===== src/rtl/tracker_query_arbiter.sv =====
// tracker_query_arbiter: round-robin sharing of one signal_tracker query port with setup/strobe/settle sequencing
module tracker_query_arbiter #(
   parameter int NUM_REQ       = 4,
   parameter int SETTLE_CYCLES = 1
) (
   input  logic                  clk,
   input  logic                  rst,
   input  logic [NUM_REQ-1:0]    req_i,
   input  logic [2*NUM_REQ-1:0]  op_i,
   input  logic [32*NUM_REQ-1:0] arg0_i,
   input  logic [32*NUM_REQ-1:0] arg1_i,
   output logic [NUM_REQ-1:0]    gnt_o,
   output logic [NUM_REQ-1:0]    rsp_valid_o,
   input  logic [NUM_REQ-1:0]    rsp_ready_i,
   output logic [63:0]           rsp_data_o,
   output logic                  busy_o,
   output logic [31:0]           value_o,
   output logic [31:0]           range_lo_o,
   output logic [31:0]           range_hi_o,
   output logic [31:0]           cycles_back_o,
   output logic                  recalc_time_o,
   output logic                  recalc_range_o,
   output logic                  recalc_single_o,
   output logic                  recalc_back_o,
   input  logic [63:0]           time_i,
   input  logic                  range_i,
   input  logic [31:0]           single_i,
   input  logic                  recall_i
);
   localparam int IW = $clog2(NUM_REQ);
   localparam int CW = $clog2(SETTLE_CYCLES) + 1;
   typedef enum logic [2:0] {IDLE, SETUP, STROBE, WAIT, CAPTURE, RESPOND} state_t;
   state_t        state_q, state_d;
   logic [IW-1:0] ptr_q, ptr_d, win_q, win_d, sel;
   logic          found;
   logic [1:0]    op_q, op_d, op_sel;
   logic [CW-1:0] cnt_q, cnt_d;
   logic [3:0]    stb_q, stb_d;
   logic [31:0]   value_q, value_d, lo_q, lo_d, hi_q, hi_d, cb_q, cb_d, a0_sel, a1_sel;
   logic [63:0]   data_q, data_d;
   logic [NUM_REQ-1:0] gnt;

   // first requester at or after the pointer, circular
   always_comb begin
      int idx;
      idx = 0;
      sel = ptr_q;
      found = 1'b0;
      for (int k = NUM_REQ - 1; k >= 0; k--) begin
         idx = int'(ptr_q) + k;
         if (idx >= NUM_REQ) idx = idx - NUM_REQ;
         if (req_i[idx]) begin
            sel = IW'(idx);
            found = 1'b1;
         end
      end
   end

   assign op_sel = op_i[2*sel +: 2];
   assign a0_sel = arg0_i[32*sel +: 32];
   assign a1_sel = arg1_i[32*sel +: 32];

   always_comb begin
      state_d = state_q;
      ptr_d = ptr_q;
      win_d = win_q;
      op_d = op_q;
      cnt_d = cnt_q;
      stb_d = '0;
      value_d = value_q;
      lo_d = lo_q;
      hi_d = hi_q;
      cb_d = cb_q;
      data_d = data_q;
      gnt = '0;
      case (state_q)
         IDLE: if (found) begin
            gnt[sel] = 1'b1;
            win_d = sel;
            op_d = op_sel;
            ptr_d = (sel == IW'(NUM_REQ - 1)) ? '0 : sel + 1'b1;
            value_d = (op_sel == 2'd0) ? a0_sel : value_q;
            lo_d = (op_sel == 2'd1 || op_sel == 2'd2) ? a0_sel : lo_q;
            hi_d = (op_sel == 2'd1 || op_sel == 2'd2) ? a1_sel : hi_q;
            cb_d = (op_sel == 2'd3) ? a0_sel : cb_q;
            state_d = SETUP;
         end
         SETUP: begin
            stb_d[op_q] = 1'b1;
            state_d = STROBE;
         end
         STROBE: begin
            cnt_d = CW'(SETTLE_CYCLES - 1);
            state_d = WAIT;
         end
         WAIT: begin
            cnt_d = cnt_q - 1'b1;
            state_d = (cnt_q == '0) ? CAPTURE : WAIT;
         end
         CAPTURE: begin
            data_d = (op_q == 2'd0) ? time_i :
                     (op_q == 2'd1) ? {63'd0, range_i} :
                     (op_q == 2'd2) ? {{32{single_i[31]}}, single_i} : {63'd0, recall_i};
            state_d = RESPOND;
         end
         RESPOND: state_d = rsp_ready_i[win_q] ? IDLE : RESPOND;
         default: state_d = IDLE;
      endcase
   end

   always_ff @(posedge clk) begin
      if (rst) begin
         state_q <= IDLE;
         ptr_q <= '0;
         win_q <= '0;
         op_q <= '0;
         cnt_q <= '0;
         stb_q <= '0;
         value_q <= '0;
         lo_q <= '0;
         hi_q <= '0;
         cb_q <= '0;
         data_q <= '0;
      end else begin
         state_q <= state_d;
         ptr_q <= ptr_d;
         win_q <= win_d;
         op_q <= op_d;
         cnt_q <= cnt_d;
         stb_q <= stb_d;
         value_q <= value_d;
         lo_q <= lo_d;
         hi_q <= hi_d;
         cb_q <= cb_d;
         data_q <= data_d;
      end
   end

   assign gnt_o = rst ? '0 : gnt;
   assign rsp_valid_o = (state_q == RESPOND) ? (NUM_REQ'(1) << win_q) : '0;
   assign rsp_data_o = data_q;
   assign busy_o = state_q != IDLE;
   assign value_o = value_q;
   assign range_lo_o = lo_q;
   assign range_hi_o = hi_q;
   assign cycles_back_o = cb_q;
   assign {recalc_back_o, recalc_single_o, recalc_range_o, recalc_time_o} = stb_q;
endmodule


===== config.mk =====
export PLATFORM = asap7
export DESIGN_NAME = tracker_query_arbiter
export DESIGN_NICKNAME = d
export VERILOG_FILES = /design/src/rtl/tracker_query_arbiter.sv
export SDC_FILE = /design/constraint.sdc
export NUM_CORES = 1
export LEC_CHECK = 0
export BUFFER_PORTS_ARGS = -buffer_cell BUFx2_ASAP7_75t_R
export CAP_MARGIN = 15
export CELL_PAD_IN_SITES_DETAIL_PLACEMENT = 0
export CELL_PAD_IN_SITES_GLOBAL_PLACEMENT = 1
export CORE_MARGIN = 1
export CORE_UTILIZATION = 38
export CORNER = WC
export DETAILED_ROUTE_END_ITERATION = 8
export HOLD_SLACK_MARGIN = 6.0
export PLACE_DENSITY = 0.81
export SETUP_SLACK_MARGIN = 15.0
export SLEW_MARGIN = 40
export SYNTH_ARGS = -nofsm -noshare
export SYNTH_HDL_FRONTEND = slang
export SYNTH_SLANG_ARGS = --single-unit

===== constraint.sdc =====
# times in ps, capacitances in fF
create_clock -name clk -period 590 [get_ports clk]
set_input_delay 59 -clock clk [delete_from_list [all_inputs] [get_ports clk]]
set_output_delay 59 -clock clk [all_outputs]
set_load 5 [all_outputs]

; Word level (Yosys, flattened, before mapping)
; Index checks and enable logic that the tools add are counted.
[classes]
div = 0
mul = 0
addsub = 9
shifts = 4
n_bitwise = 1
n_eq_ne = 12
n_mux = 43
n_reduce_logical = 13
order_cmp = 13
[op_table]
columns = cell, n
row1 = $shiftx A128 B8 Y32, 2
row2 = $mux W64, 3
row3 = $lt A32 B4 Y1 const B, 4
row4 = $mux W32, 4
row5 = $pmux W3 S6, 1
row6 = $mux W4, 4
row7 = $mux W1, 15
row8 = $sub A3 B3 Y4 const B, 3
row9 = $bmux W1 S2, 5
row10 = $mux W2, 5
row11 = $ge A3 B3 Y1 const B, 3
row12 = $lt A2 B3 Y1 const B, 3
row13 = $mux W3, 3
row14 = $reduce_and A3 Y1, 3
row15 = $eq A2 B2 Y1 const B, 4
row16 = $shiftx A8 B4 Y2, 1
row17 = $add A2 B2 Y3 const B, 2
row18 = $eq A3 B2 Y1 const B, 2
row19 = $eq A3 B3 Y1 const B, 2
row20 = $demux W1 S2, 2
row21 = $eq A2 B1 Y1 const B, 2
row22 = $ge A2 B1 Y1 const B, 2
row23 = $logic_not A2 Y1, 2
row24 = $shl A1 B2 Y4 const A, 1
row25 = other kinds (16), 17
[totals]
romBits = 0
latch_bits = 0
inputBits = 372
ram_bits = 0
regBits = 206
memories = 0
output_inout_bits = 205

; Logic depth before layout (Yosys ltp)
; Gate-level depths: netlist of the first run.
[depth]
depth_word = 17
ltp_mapped = 11
ltp_nobuf = 7

; Least setup slack after synthesis of the first run
; OpenSTA, ideal clock, no wires.
[synth_path]
path_type = register to register
startpoint = register ptr_q[1]
endpoint = register cb_q[26] (netlist: cycles_back_o[26])
setup_time_ps = 29.9
arrival_time_ps = 528.4
path_stages_with_launch = 10
required_ps = 560.1
path_buffers = 2
slack_ps = 31.6
cell_sequence = DFFHQNx1 OR3x1 OA31x2 AOI21x1 BUFx2 BUFx2 OAI22x1 AO21x1 OR5x1 OAI21x1
[synth_via]
elab_chain_cells = 13
word_cells_on_any_way = 39
[synth_lines]
columns = item, line
row1 = start: declaration, 34  ; logic [IW-1:0] ptr_q, ptr_d, win_q, win_d, sel;
row2 = start signal: assignment, 126  ; ptr_q <= ptr_d;
row3 = branches (longest 13 deep; another with $sub A3 B3 Y4), n/a
row4 = end signal: assignment, 122  ; cb_q <= '0;
row5 = end signal: assignment, 134  ; cb_q <= cb_d;
row6 = end: declaration, 39  ; logic [31:0] value_q, value_d, lo_q, lo_d, hi_q, hi_d, cb_q, cb_d, a0_sel, a1_sel;
; Parallel ways; which one is timed is not known. The select of a mux whose other input is x is not followed.
; A chain may end at the register's enable or synchronous reset.

; Worst setup path after layout of the first run
[layout_path]
startpoint = register ptr_q[0]
endpoint = register value_q[26] (netlist: value_o[26])
[layout_via]
elab_chain_cells = 13
word_cells_on_any_way = 39
[layout_lines]
columns = item, line
row1 = branches (longest 13 deep; another with $sub A3 B3 Y4), n/a
row2 = end signal: assignment, 131  ; value_q <= value_d;
row3 = end: declaration, 39
; Parallel ways; which one is timed is not known. The select of a mux whose other input is x is not followed.

==> run metrics, run 1 <==
drt pass-1 iters=4; I/O pin total=577; Worst VDD drop=0.00224 V; placed instance area=235 sq um; Final Wtd Congestion=0.593; worst-skew pair later-pin latency=115 ps; DP HPWL=4.80 mm; CP Max Fanout=10; Req. time, crit path=676 ps; Starting DRT DRC Count=357; Detail Route M4 WL=928 microns; wire per inst=2.62 microns; Post-Layout Inst Area=251 sq um; Pleak=3420 nW; total gr overflow=0; Num CTS Buffers=14; Tcrit/Tclk final=97.1%; WL final=6.41 mm; outcome=finished, final reports clean; post-synthesis register bit count=206; Syn Area/Cell=0.114 sq um; P&R area growth vs syn=27.8%; Post-synth top flop=DFFHQNx1; via/cell ratio=7.38; htree depth=1; DR WL M3=2.65 mm; kind of critical path=reg -> reg; leading post-synthesis cells by cell area=DFFHQNx1 (31%), OA211x2 (8.1%), AO21x1 (7.5%), INVx1 (7.0%), BUFx2 (6.5%); Fin. Hold Viols=0; All-Layer GR Usage=11.8%; non-filler cells in the finished layout=2,444; CTS Sinks=206; Vias=18,031; vias in the first global route=16,436; clk_skew=9.09 ps; n_diodes=0; Pwr Density=5660 mW/mm^2; Clock Tree Root=BUFx8; Fin Setup TNS=0 ps; Worst EP arrival=658 ps; clk slew on worst S/H paths=23 ps; port bufs=576; Initial Util=38.7%; area leader, netlist=DFFHQNx1; global-route wire length before repair=9.23 mm; # Max-Cap Violations=0; end-of-flow core utilization=49.4%; Fillers=2,693; Routed Antenna Nets=0; Critical Path Source Type=register; DRT M2 WL=2.44 mm; RSZ-0062 raised after global routing=yes; drt drc=0; final setup vio count=0; syn nets=2,097; crit end category=register; row count=83; Slew Limit Fails=0; Slew HR=48.5%; DIE AREA=612 sq um; CTS Buffer Depth=3; yosys warns=1; Hold Path Class=in -> reg; die width=24.7 microns; pin count of the biggest net entering global routing=109; Yosys top cell area share=30.5%; Post-Syn Instances=1,725; synth cell count leaders=INVx1 (314), DFFHQNx1 (206), BUFx2 (175); min cycle time layout=573 ps; most instantiated library cell after synthesis=INVx1; core box area=508 sq um; Post-synth ARST share=0%; share of post-route cells with drive strength above 1=53.8%; Cells after DPL=2,333; sequential-to-total area share from yosys stat=30.5%; Post-Syn Area=197 sq um; nets@finish=2,643; die height=24.7 microns; Synth cell types=33; worst slew pin tran=165 ps; CTS tree=built; fmax=1750 MHz
-- layout by cell type, fill, tap and decap left out, types with 7 or more instances in the layout --
master,count
AO21x1,159
OA21x2,13
OR2x2,128
OR4x1,33
OR5x1,65
OA211x2,136
OR3x1,36
BUFx12f,12
BUFx8,7
BUFx3,18
INVx1,312
BUFx6f,24
AO21x2,12
AO221x1,40
AND2x2,139
NAND2x1,39
AO211x2,32
OAI22x1,32
BUFx16f,13
DFFHQNx1,205
OAI21x1,98
AND3x1,18
BUFx2,653
BUFx4f,7
-- critical path: stages (launching register included) --
cell	delay (ps)
DFFHQNx1	106
AND2x2	51
OA21x2	50
BUFx16f	39
AO21x2	48
BUFx4f	45
OA21x2	62
BUFx4f	44
OR5x1	77
OAI21x1	16
-- worst paths after layout --
path	from	endpoint	slack, ps	cells past startpoint
worst max register to register	ptr_q[0]	value_o[26]	17	9
worst min-delay path	time_i[53]	rsp_data_o[53]	10	4
worst max-delay path	ptr_q[0]	value_o[26]	17	9
worst min register to register	rsp_data_o[0]	rsp_data_o[0]	87	1
-- metal layers --
layer  part of all wire, %  global-route usage (%)  vias to the layer above
M5                     6.1                    4.21                       12
M6                       0                       0                       12
M1                       -                       -                     6914
M3                      41                    20.5                     1451
M2                      38                    28.4                     9307
M7                       0                       0                        -
M4                      14                    5.20                      335
-- logic make-up after synthesis --
family	count (synthesis)	share of synthesized area, %
buffers and inverters	513	14.7
AOI/OAI and AO/OA	533	32.3
xor gates and xnor gates	3	0.245
DFF	206	30.5
and+or+nand+nor	470	22.2
-- state kept, by name, summed over array words and instances, names as in the netlist --
signal	cells
value_o	32
stb_q	4
rsp_data_o	64
range_hi_o	32
op_q	2
win_q	2
cnt_q	1
state_q	3
cycles_back_o	32
range_lo_o	32
ptr_q	2
-- cell type report --
class	instances	area (sq um)	area share, %
Multi-Input combinational cell	1008	108	43.0
Sequential cell	206	60.1	23.9
Timing Repair Buffer	726	59.0	23.5
Inverter	315	13.8	5.51
Clock buffer	20	5.09	2.03
Tap cell	166	4.84	1.93
Clock inverter	3	0.306	0.122
-- what timing repair did --
action	in CTS	in global routing
resized for setup	27	50
hold buffers	26	5
hold endpoints to repair	26	5
setup buffers	13	27
setup endpoints to repair	111	111
pin swaps	8	13
cloned	6	7
-- report_power, final --
group	total (mW)	switching [mW]	internal [mW]
clock network	0.261	0.119	0.142
logic	0.722	0.401	0.318
registers	0.441	0.0256	0.414
total	1.42	0.545	0.875
-- per-stage QoR --
stage / hold WS [ps] / total power, mW / worst slack (ps)
2_1_floorplan: 82.3 / 0.968 / 31.6
3_3_place_gp: 86.4 / 1.11 / 13.2
3_5_place_dp: 85.9 / 1.12 / 12.1
4_1_cts: 6.07 / 1.39 / 8.96
5_1_grt: 9.17 / 1.47 / 4.97
6_report: 9.55 / 1.42 / 17.4
(Power assumes the default switching activity.)
==> run 2, diff against run 1 <==
- ABC_AREA: default -> 1
- CAP_MARGIN: 15 -> 20
- CORE_ASPECT_RATIO: default -> 0.75
- CORE_UTILIZATION: 38 -> 39
- PLACE_DENSITY: 0.81 -> 0.82
==> run metrics, run 2 <==
outcome=complete, but fails checks; failing checks=negative setup slack; sequential-to-total area share from yosys stat=31.9%; Final WS setup=-85.8 ps; Vias=16,912; # Max-Cap Violations=0; drt pass-1 iters=6; Hold Path Stages=3; Slew Limit Fails=0; final setup vio count=134; Starting DRT DRC Count=259; share of post-route cells with drive strength above 1=49.2%; nets@finish=2,479; n_diodes=0; clk slew on worst S/H paths=23 ps; vias in the first global route=15,821; worst slew pin tran=190 ps; Routed Antenna Nets=0; All-Layer GR Usage=12.5%; Hold Crit Start=single_i[21]; CTS Sinks=206; DP HPWL=4.77 mm; worst-skew pair later-pin latency=117 ps; crit end category=register; Slew HR=40.7%; kind of critical path=reg -> reg; RSZ-0062 raised after global routing=yes; worst reg2reg endpoint=range_hi_o[31]; pin count of the biggest net entering global routing=64; Post-synth top flop=DFFHQNx1; R2R Path Start=ptr_q[0]; max FFs per register=64; clk_skew=11.4 ps; Post-Syn Area=188 sq um; yosys warns=1; via/cell ratio=7.38; P&R area growth vs syn=41.8%; syn nets=1,827; Worst EP arrival=766 ps; leading cell types in the layout, fill and taps excluded=BUFx2 (646), INVx1 (217), DFFHQNx1 (206); Num CTS Buffers=14; core box area=479 sq um; CP Max Fanout=7; synth cell count leaders=INVx1 (222), DFFHQNx1 (206), AOI21x1 (139); wire per inst=2.74 microns; port bufs=576; CTS Buffer Depth=3; min cycle time layout=676 ps; CTS tree=built; reg2reg setup slack=-86 ps; Tcrit/Tclk final=115%; Final Wtd Congestion=0.634; most instantiated library cell after synthesis=INVx1; Syn Area/Cell=0.129 sq um; Hold Path Class=in -> reg; Fillers=2,477; Fin. Hold Viols=0; Initial Util=39.3%; Clock Tree Root=BUFx8; Synth cell types=34; fmax=1480 MHz; global-route wire length before repair=9.05 mm; Critical Path Source Type=register; die height=21.0 microns; DIE AREA=575 sq um; post-synthesis register bit count=206; drt drc=0; Hold Path End=rsp_data_o[21]; die width=27.4 microns; Yosys top cell area share=31.9%; leading post-synthesis cells by cell area=DFFHQNx1 (32%), NAND3x1 (11%), AOI22x1 (9.9%), AOI21x1 (8.6%), OAI21x1 (6.9%); I/O pin total=577; FF-to-FF path depth=17; Post-synth ARST share=0%; WHS=10.3 ps; WL final=6.27 mm; Post-Syn Instances=1,455; htree depth=1; Req. time, crit path=680 ps; Register Area=60.1 sq um; row count=70; area leader, netlist=DFFHQNx1; commonest non-fill, non-tap cell in the layout=BUFx2; multi-input logic area=112 sq um; total gr overflow=0
[run 2: cell types whose count changed in the layout (fill, tap and decap cells not counted), moves of 89 or more]
cell,before,now
AOI21x1,4,139
AND2x2,139,8
OR2x2,128,0
AO21x1,159,70
INVx1,312,217
OA211x2,136,37
AOI22x1,0,128
[run 2: worst max-delay path by stage]
stage / depth (start not counted) / slack, ps / endpoint / from
after CTS: 12 / -90 / gnt_o[0] / ptr_q[0]
after detailed placement: 17 / -51 / value_o[11] / ptr_q[0]
after global routing: 17 / -114 / range_hi_o[31] / ptr_q[0]
final: 17 / -86 / range_hi_o[31] / ptr_q[0]
after global placement: 17 / -48 / range_lo_o[11] / ptr_q[0]
after floorplan: 15 / -24 / value_o[25] / ptr_q[0]
[run 2: per-layer routing]
layer  GRT usage [%]  vias up  routed length [microns]
M7                 0        -                        0
M6                 0        0                        0
M5              6.19        2                      631
M4              4.83      505                      753
M3              22.9     1336                     2690
M2              27.7     8892                     2200
M1                 -     6177                        -
[run 2: final cells by class]
type                       instances  share of cell area [%]
clock inverter                     4                   0.235
multi-input combinational        857                    42.0
clock buffer                      20                    2.32
sequential                       206                    22.5
tap                              176                    1.92
timing repair buffer             803                    27.3
inverter                         225                    3.75
[run 2: repair_timing]
action | in CTS | in global routing
cloned | 19 | 5
hold endpoints to repair | 37 | 17
pin swaps | 12 | 56
setup buffers | 27 | 7
endpoints found under the setup margin | 134 | 137
resized for setup | 158 | 83
hold buffers | 8 | 20
[run 2: worst max-delay path, cell delays in order (launching register included)]
cell	delay [ps]
DFFHQNx1	89
BUFx6f	41
XOR2x2	66
NOR2x1	24
NOR2x1	25
OAI21x1	33
BUFx3	37
AOI21x1	26
BUFx3	37
OAI21x1	16
AOI21x1	28
NOR2x2	23
BUFx6f	33
AOI21x1	34
BUFx6f	49
BUFx12f	42
NAND3x2	16
AOI21x1	19
[run 2: kinds of logic after synthesis]
family,Yosys count,share of synthesized area [%]
compound gates,582,36.7
xor+xnor,2,0.178
buf+inv,392,13.1
flops,206,31.9
simple gates,273,18.1
[run 2: through the flow]
stage	area (sq um)	TNS [ps]	utilization, %	instances	setup WS, ps
2_1_floorplan	192	-2857	-	1455	-23.8
3_3_place_gp	236	-5029	49.3	2172	-48.5
3_5_place_dp	237	-5342	49.5	2176	-51.3
4_1_cts	256	-9372	53.6	2254	-89.8
5_1_grt	267	-13100	55.8	2291	-114
6_report	267	-9430	55.8	2291	-85.8
Power of run 2 is not shown: default switching activity piles up to over one toggle a cycle in this logic, so the estimate is an artifact.
